**config.mk**
```make
export PLATFORM = asap7
export DESIGN_NAME = tenet_requant_pack
export DESIGN_NICKNAME = d
export VERILOG_FILES = /design/src/rtl/tenet_requant_pack.sv
export SDC_FILE = /design/constraint.sdc
export NUM_CORES = 1
export LEC_CHECK = 0
export BUFFER_PORTS_ARGS = -buffer_cell BUFx2_ASAP7_75t_R
export CORE_AREA = 1 1 13 8.5
export CORNER = BC
export CTS_CLUSTER_SIZE = 24
export DETAILED_ROUTE_END_ITERATION = 6
export DIE_AREA = 0 0 14 9.5
export GPL_TIMING_DRIVEN = 0
export PLACE_DENSITY = 0.78
export SKIP_CTS_REPAIR_TIMING = 1
export SLEW_MARGIN = 20
export SYNTH_ARGS = -nofsm -noshare
export SYNTH_HDL_FRONTEND = slang
export SYNTH_SLANG_ARGS = --single-unit
```
**constraint.sdc**
```tcl
# times in ps, capacitances in fF
create_clock -name clk -period 420 [get_ports clk]
set_input_delay 84 -clock clk [delete_from_list [all_inputs] [get_ports clk]]
set_output_delay 84 -clock clk [all_outputs]
set_load 2 [all_outputs]
```
**src/rtl/tenet_requant_pack.sv**
```systemverilog
// Ternarizes signed MAC results against a threshold and packs VEC_LEN trits per output vector.
// Optional build macro TENET_REQUANT_STATS_EN adds the zero_cnt statistics output.
module tenet_requant_pack #(
   parameter int ACC_WIDTH  = 16,
   parameter int VEC_LEN    = 9,
   parameter int TRIT_WIDTH = 2
) (
   input  logic                            clk,
   input  logic                            rst,
   input  logic                            in_valid,
   input  logic signed [ACC_WIDTH-1:0]     in_acc,
   output logic                            in_ready,
   input  logic [ACC_WIDTH-2:0]            thr,
   input  logic                            flush,
   output logic                            out_valid,
   input  logic                            out_ready,
   output logic [VEC_LEN*TRIT_WIDTH-1:0]   out_trits,
   output logic                            drop_err
`ifdef TENET_REQUANT_STATS_EN
   ,
   output logic [15:0]                     zero_cnt
`endif
);

   localparam int VW = VEC_LEN * TRIT_WIDTH;
   localparam logic [3:0] LAST_IDX = 4'(VEC_LEN - 1);
   localparam logic [TRIT_WIDTH-1:0] TRIT_POS = TRIT_WIDTH'(1);
   localparam logic [TRIT_WIDTH-1:0] TRIT_NEG = TRIT_WIDTH'(2);

   typedef enum logic {COLLECT = 1'b0, HOLD = 1'b1} state_t;

   state_t          state_q, state_d;
   logic [3:0]      idx_q, idx_d;
   logic [VW-1:0]   buf_q, buf_d;
   logic            out_valid_q, out_valid_d;
   logic [VW-1:0]   out_trits_q, out_trits_d;
   logic            drop_err_q, drop_err_d;

   logic signed [ACC_WIDTH:0] acc_ext, thr_pos, thr_neg;
   logic [TRIT_WIDTH-1:0]     trit;
   logic [VW-1:0]             buf_wr;
   logic                      accept, drain, out_free, vec_done;

   // One extra bit keeps -thr representable for the full unsigned threshold range.
   assign acc_ext = {in_acc[ACC_WIDTH-1], in_acc};
   assign thr_pos = {2'b00, thr};
   assign thr_neg = -thr_pos;

   always_comb begin
      trit = '0;
      if (acc_ext > thr_pos) begin
         trit = TRIT_POS;
      end else if (acc_ext < thr_neg) begin
         trit = TRIT_NEG;
      end
   end

   assign in_ready  = (state_q == COLLECT);
   assign accept    = in_valid && in_ready;
   assign drain     = out_valid_q && out_ready;
   assign out_free  = !out_valid_q || drain;
   assign vec_done  = (state_q == COLLECT) &&
                      ((accept && idx_q == LAST_IDX) || (flush && (idx_q != 4'd0 || accept)));

   always_comb begin
      buf_wr = buf_q;
      if (accept) begin
         for (int k = 0; k < VEC_LEN; k++) begin
            if (idx_q == 4'(k)) begin
               buf_wr[k*TRIT_WIDTH +: TRIT_WIDTH] = trit;
            end
         end
      end
   end

   always_comb begin
      state_d     = state_q;
      idx_d       = idx_q;
      buf_d       = buf_q;
      out_valid_d = out_valid_q;
      out_trits_d = out_trits_q;
      drop_err_d  = drop_err_q | (in_valid & ~in_ready);
      if (drain) begin
         out_valid_d = 1'b0;
      end
      case (state_q)
         COLLECT: begin
            buf_d = buf_wr;
            if (accept) begin
               idx_d = idx_q + 4'd1;
            end
            if (vec_done) begin
               if (out_free) begin
                  out_trits_d = buf_wr;
                  out_valid_d = 1'b1;
                  buf_d       = '0;
                  idx_d       = '0;
               end else begin
                  state_d = HOLD;
               end
            end
         end
         HOLD: begin
            if (out_free) begin
               out_trits_d = buf_q;
               out_valid_d = 1'b1;
               buf_d       = '0;
               idx_d       = '0;
               state_d     = COLLECT;
            end
         end
         default: state_d = COLLECT;
      endcase
   end

   always_ff @(posedge clk) begin
      if (rst) begin
         state_q     <= COLLECT;
         idx_q       <= '0;
         buf_q       <= '0;
         out_valid_q <= 1'b0;
         out_trits_q <= '0;
         drop_err_q  <= 1'b0;
      end else begin
         state_q     <= state_d;
         idx_q       <= idx_d;
         buf_q       <= buf_d;
         out_valid_q <= out_valid_d;
         out_trits_q <= out_trits_d;
         drop_err_q  <= drop_err_d;
      end
   end

   assign out_valid = out_valid_q;
   assign out_trits = out_trits_q;
   assign drop_err  = drop_err_q;

`ifdef TENET_REQUANT_STATS_EN
   logic [15:0] zero_cnt_q, zero_cnt_d, zeros;
   logic [16:0] zero_sum;

   always_comb begin
      zeros = '0;
      for (int k = 0; k < VEC_LEN; k++) begin
         if (out_trits_q[k*TRIT_WIDTH +: TRIT_WIDTH] == '0) begin
            zeros = zeros + 16'd1;
         end
      end
   end

   // Saturating accumulate of zero trits on every output handshake.
   assign zero_sum = {1'b0, zero_cnt_q} + {1'b0, zeros};

   always_comb begin
      zero_cnt_d = zero_cnt_q;
      if (drain) begin
         zero_cnt_d = zero_sum[16] ? 16'hFFFF : zero_sum[15:0];
      end
   end

   always_ff @(posedge clk) begin
      if (rst) begin
         zero_cnt_q <= '0;
      end else begin
         zero_cnt_q <= zero_cnt_d;
      end
   end

   assign zero_cnt = zero_cnt_q;
`endif

endmodule

```
==> metrics.md, run 1 <==
| Metric | Value |
|---|---|
| Vias per cell | `7.69` |
| Ports | `57` |
| Post-synth ARST share | `0` |
| Uppermost routed layer | `M5` |
| Final setup vio count | `0` |
| Fillers | `487` |
| Area delta synth->final | `12.6%` |
| Xor and xnor fraction of the mapped netlist area | `0.0476` |
| Wl on M2 | `446 µm` |
| Most frequent cell after synthesis | `INVx1` |
| Initial Util | `0.542` |
| Root buffer cell | `BUFx4` |
| Clock Path Buffers | `2` |
| Design Area, Final | `53.1 µm²` |
| Combinational share of power | `0.314` |
| Post-synth top cells | `INVx1, DFFHQNx1, OA21x2` |
| Seq pwr share | `0.427` |
| Post-synthesis simple-gate area fraction | `0.225` |
| Share of the synthesized area in the top cell type | `0.266` |
| Adder-cell area share of the yosys netlist | `0.0167` |
| Syn nets | `440` |
| Launch point of the worst reg-to-reg path | `idx_q[1]$_SDFFE_PP0P_` |
| Worst slew pin tran | `51.4 ps` |
| Worst Setup EP | `out_trits[7]$_SDFFE_PP0P_` |
| Die Area | `133 µm²` |
| GR Util All Layers | `0.0951` |
| Clk sinks | `43` |
| DRC | `0` |
| Cell internal pwr | `275 µW` |
| CTS Buf Count | `5` |
| R2r setup slk | `140 ps` |
| Util after Layout | `0.611` |
| # H-tree levels | `2` |
| Distinct cell type count after synthesis | `35` |
| Antenna-violating nets left | `0` |
| RSZ-0062 raised after global routing | `false` |
| FF+latch count, synth | `43` |
| Crit Path Max Fanout | `10` |
| Status | `finished clean` |
| Std-Cell Rows | `27` |
| DRT Wirelength | `1000 µm` |
| Largest net degree at the start of global routing | `13` |
| Via count | `3,952` |
| Worst EP arrival | `357 ps` |
| Core Area | `87.0 µm²` |
| PortBufs | `48` |
| Post-synthesis sequential area ratio | `0.266` |
| Max-cap violation count | `0` |
| N_diodes | `0` |
| Reg2reg path depth | `8` |
| Cell accounting for the most synthesized area | `DFFHQNx1` |
| TNS Setup | `0 ps` |
| Worst hold path class | `reg -> reg` |
| Sw Ratio | `0.301` |
| WS Path Type | `in -> reg` |
| Total power | `394 µW` |
| Main combinational cell family by area after synthesis | `compound AO/OA/AOI/OAI gates` |
| Die X | `14 µm` |
| Share of cells above drive strength 1 | `0.413` |
| Post-synthesis compound-gate area fraction | `0.346` |
| Hpwl dp | `794 µm` |
| Max-slew headroom | `0.840` |
| Grt ovf | `0` |
| Final hold violations | `0` |
| Post-DP Area | `52.2 µm²` |
| CTS tree | `done` |
| First-pass GRT wire length | `1650 µm` |
| Mapped cell area | `47.2 µm²` |
| Max VDD drop | `2.44 mV` |
| YS warnings | `1` |
| CP Launch Point | `thr[1]` |
| DRT iter0 DRCs | `86` |
| Clock power share | `0.259` |
| Syn avg cell area | `0.117 µm²` |
| Synth area leaders | `DFFHQNx1, OA21x2, INVx1` |
| Crit Reg-Reg Endpoint | `out_trits[10]$_SDFFE_PP0P_` |
| Final worst path period need | `315 ps` |
| P_sw | `119 µW` |
| Die Ht | `9.50 µm` |
| Slew Viols, Final | `0` |
| Main synth FF type | `DFFHQNx1` |
| M3 WL | `398 µm` |
| Setup Skew | `2.06 ps` |
| GP Congestion | `0.555` |
| M4 wire length | `120 µm` |
| Cell Pwr Density | `7420 mW/mm²` |
| Startpoint types | `primary input` |
| Max Clock Freq | `3170 MHz` |
| Crit share post-route | `0.751` |
| Lkg Pwr | `0.0339 µW` |
| Nets | `495` |
| First drt pass iteration count | `4` |
| Endpoint type of the worst setup path | `flip-flop` |
| Reg clk slew, reported paths | `18 ps` |
| Number of global-route vias before repair | `3,570` |
| Wire length per cell | `1.95 µm` |
| Worst-skew pair later-pin latency | `43 ps` |
| Syn Inst Count | `404` |
| CP Data Required Time | `462 ps` |
## worst min path at each step
stage	endpoint	slack [ps]	cells past startpoint	from
2_1_floorplan	buf_q[10]$_SDFFE_PP0P_	34	1	buf_q[10]$_SDFFE_PP0P_
3_3_place_gp	buf_q[2]$_SDFFE_PP0P_	35	1	buf_q[2]$_SDFFE_PP0P_
3_5_place_dp	buf_q[14]$_SDFFE_PP0P_	35	1	buf_q[14]$_SDFFE_PP0P_
4_1_cts	buf_q[14]$_SDFFE_PP0P_	35	1	buf_q[14]$_SDFFE_PP0P_
5_1_grt	buf_q[14]$_SDFFE_PP0P_	36	1	buf_q[14]$_SDFFE_PP0P_
6_report	buf_q[2]$_SDFFE_PP0P_	35	1	buf_q[2]$_SDFFE_PP0P_
## per-stage QoR
step / hold WS (ps) / setup slack (ps) / instances
floorplan: 33.9 / 83.3 / 404
global placement: 34.7 / 57.6 / 506
detailed placement: 34.9 / 58.0 / 506
CTS: 35.1 / 110 / 514
global route: 35.8 / 102 / 514
finish: 35.2 / 105 / 514
## routing by layer
layer / global-route usage / vias up
M1: - / 1536
M2: 0.250 / 2084
M3: 0.158 / 289
M4: 0.0290 / 43
M5: 0.0269 / 0
M6: 0 / 0
M7: 0 / -
## cells in the final DEF, fill, tap and decap left out, drive strengths merged, types with 9 or more instances in the layout
cell,count
OR3,20
AND2,14
XNOR2,9
DFFHQN,43
OA211,17
OR2,18
NOR2,12
BUF,80
NAND2,20
AO32,14
OAI21,14
OA21,35
AO21,30
INV,60
AND3,12
## kinds of logic after synthesis
kind of cell	after synthesis
AO/OA/AOI/OAI	143
AND/OR/NAND/NOR	114
buffers and inverters	84
flip-flops	43
XOR/XNOR	14
adder cells (fa/ha/maj)	6
## final cells by class
cell class | instances | area [µm²] | area share
inverter | 60 | 2.62 | 0.0494
sequential | 43 | 12.5 | 0.236
timing repair buffer | 48 | 3.50 | 0.0659
multi-input combinational | 277 | 29.9 | 0.564
tap | 54 | 1.57 | 0.0296
buffer | 24 | 2.04 | 0.0384
clock buffer | 8 | 0.889 | 0.0167
## critical path, cell delays in order
cell	delay (ps)
BUFx2	18
OR5x1	41
BUFx6f	20
OR4x1	35
OR3x2	35
OR4x1	30
NAND2x1	9
AOI211x1	9
AO21x2	28
BUFx6f	20
OA211x2	23
## power groups by stage
stage / sequential (µW) / combinational, µW / clock, µW
after global routing: 169 / 129 / 107
after global placement: 174 / 121 / 0
final: 168 / 124 / 102
after floorplan: 174 / 94.7 / 0
after detailed placement: 174 / 123 / 0
after CTS: 168 / 123 / 102
## sequential cells by signal, indices dropped and copies added (netlist names)
register,count
drop_err,1
out_trits,18
state_q,1
buf_q,18
idx_q,4
out_valid,1
(Power assumes the default switching activity.)
==> run 2: changes to the inputs <==
--- a/config.mk
+++ b/config.mk
@@ -6,13 +6,13 @@
 export NUM_CORES = 1
 export LEC_CHECK = 0
 export BUFFER_PORTS_ARGS = -buffer_cell BUFx2_ASAP7_75t_R
-export CORE_AREA = 1 1 13 8.5
+export CORE_AREA = 1 1 13.4 8.7
 export CORNER = BC
 export CTS_CLUSTER_SIZE = 24
 export DETAILED_ROUTE_END_ITERATION = 6
-export DIE_AREA = 0 0 14 9.5
+export DIE_AREA = 0 0 14.4 9.7
 export GPL_TIMING_DRIVEN = 0
-export PLACE_DENSITY = 0.78
+export PLACE_DENSITY = 0.77
 export SKIP_CTS_REPAIR_TIMING = 1
 export SLEW_MARGIN = 20
 export SYNTH_ARGS = -nofsm -noshare
==> constraint.sdc (replaced) <==
# times in ps, capacitances in fF
create_clock -name clk -period 290 [get_ports clk]
set_input_delay 58 -clock clk [delete_from_list [all_inputs] [get_ports clk]]
set_output_delay 58 -clock clk [all_outputs]
set_load 2 [all_outputs]
==> metrics.md, run 2 (same netlist as run 1, synthesis figures left out) <==
| Metric | Value |
|---|---|
| # H-tree levels | `2` |
| GP Congestion | `0.559` |
| Crit share post-route | `0.990` |
| Hold_sp | `buf_q[6]$_SDFFE_PP0P_` |
| RSZ-0062 raised after global routing | `false` |
| Startpoint types | `primary input` |
| Grt ovf | `0` |
| Root buffer cell | `BUFx4` |
| Launch point of the worst reg-to-reg path | `idx_q[1]$_SDFFE_PP0P_` |
| FF/Latch Area | `12.5 µm²` |
| First drt pass iteration count | `4` |
| R2r setup slk | `11 ps` |
| Hold WS | `35.1 ps` |
| Die X | `14.4 µm` |
| Multi-input gate area | `29.9 µm²` |
| N_diodes | `0` |
| Lkg Pwr | `0.0340 µW` |
| Hold Path Stages | `1` |
| Commonest non-fill, non-tap cells in the layout | `BUFx2, INVx1, DFFHQNx1, OA21x2, AO21x1` |
| CP Data Required Time | `332 ps` |
| Largest net degree at the start of global routing | `13` |
| Worst slew pin tran | `49.4 ps` |
| CTS tree | `done` |
| Initial Util | `0.504` |
| Die Area | `140 µm²` |
| Worst EP arrival | `329 ps` |
| DRC | `0` |
| Final worst path period need | `287 ps` |
| Clk sinks | `43` |
| Endpoint type of the worst setup path | `flip-flop` |
| Commonest non-fill, non-tap cell in the layout | `BUFx2` |
| Core Area | `93.5 µm²` |
| Hold EP | `buf_q[6]$_SDFFE_PP0P_` |
| Antenna-violating nets left | `0` |
| Final setup vio count | `0` |
| Share of cells above drive strength 1 | `0.413` |
| WS Path Type | `in -> reg` |
| Die Ht | `9.70 µm` |
| Vias per cell | `7.53` |
| Ports | `57` |
| Wire length per cell | `1.94 µm` |
| Final hold violations | `0` |
| Crit Reg-Reg Endpoint | `out_trits[6]$_SDFFE_PP0P_` |
| Clock Path Buffers | `2` |
| Crit path largest cell delay | `42 ps` |
| Fillers | `546` |
| Slew Viols, Final | `0` |
| First-pass GRT wire length | `1620 µm` |
| DRT Wirelength | `1000 µm` |
| Reg clk slew, reported paths | `18 ps` |
| Cell Pwr Density | `10,200 mW/mm²` |
| CP max stage cell | `OR5x1` |
| Area delta synth->final | `12.7%` |
| GR Util All Layers | `0.0868` |
| Worst-skew pair later-pin latency | `42 ps` |
| Number of global-route vias before repair | `3,457` |
| Hpwl dp | `789 µm` |
| Worst hold path class | `reg -> reg` |
| CP cell instances | `BUFx2 > OR5x1 > BUFx6f > OR4x1 > OR3x2 > OR4x1 > NAND2x1 > AOI211x1 > AO21x2 > BUFx6f > OA211x2` |
| DRT iter0 DRCs | `62` |
| CTS Buf Count | `5` |
| Nets | `496` |
| Setup Skew | `2.03 ps` |
| Max-slew headroom | `0.846` |
| PortBufs | `48` |
| Max Clock Freq | `3480 MHz` |
| Via count | `3,884` |
| Max VDD drop | `2.57 mV` |
| Std-Cell Rows | `28` |
| Status | `finished clean` |
| Max-cap violation count | `0` |
| Reg2reg path depth | `8` |
| Crit Path Max Fanout | `10` |
| TNS Setup | `0 ps` |
run 2: cell count changes in the layout (fill, tap and decap cells not counted):
| cell | change |
|---|---|
| BUFx12f | +1 |
| BUFx12 | -1 |
| BUFx3 | +1 |
| BUFx6f | -1 |
| BUFx2 | -1 |
| INVx3 | +1 |
run 2: per-layer routing:
layer	wire (µm)	share of wire	GRT usage
M5	37	0.037	0.0239
M6	0	0	0
M2	432	0.43	0.236
M4	118	0.12	0.0250
M3	412	0.41	0.141
M7	0	0	0
run 2: where the power goes:
| group | switching [µW] | internal (µW) | total, µW |
|---|---|---|---|
| combinational | 90.9 | 87.9 | 179 |
| sequential | 6.07 | 238 | 244 |
| clock | 72.1 | 47.8 | 120 |
run 2: final cells by class:
class	instances	area share
timing repair buffer	49	0.0675
sequential	43	0.236
tap	56	0.0307
clock inverter	1	0.00137
buffer	24	0.0406
clock buffer	6	0.0110
multi-input combinational	277	0.564
inverter	60	0.0494
run 2: worst max-delay path by stage:
stage	cells past startpoint	start	slack, ps	to
2_1_floorplan	11	thr[2]	-18	out_trits[13]$_SDFFE_PP0P_
3_3_place_gp	11	thr[1]	-49	out_trits[7]$_SDFFE_PP0P_
3_5_place_dp	11	thr[1]	-49	out_trits[7]$_SDFFE_PP0P_
4_1_cts	11	thr[1]	2	out_trits[7]$_SDFFE_PP0P_
5_1_grt	11	thr[4]	0.7	out_trits[7]$_SDFFE_PP0P_
6_report	11	thr[4]	3	out_trits[7]$_SDFFE_PP0P_
run 2: critical path: cells and delay by family:
| kind | cells | cell delay, ps |
|---|---|---|
| and+or+nand+nor | 5 | 149 |
| buffers and inverters | 3 | 56 |
| AOI/OAI and AO/OA | 3 | 59 |
run 2: stage by stage:
stage	instances	total power, µW	area, µm²	utilization	setup WS [ps]
after detailed placement	508	430	52.4	0.561	-49.2
after global placement	508	428	52.4	0.561	-48.9
after CTS	515	544	53.1	0.568	2.06
after global routing	516	559	53.1	0.568	0.694
final	516	543	53.1	0.568	2.99
after floorplan	404	389	47.3	-	-18.4
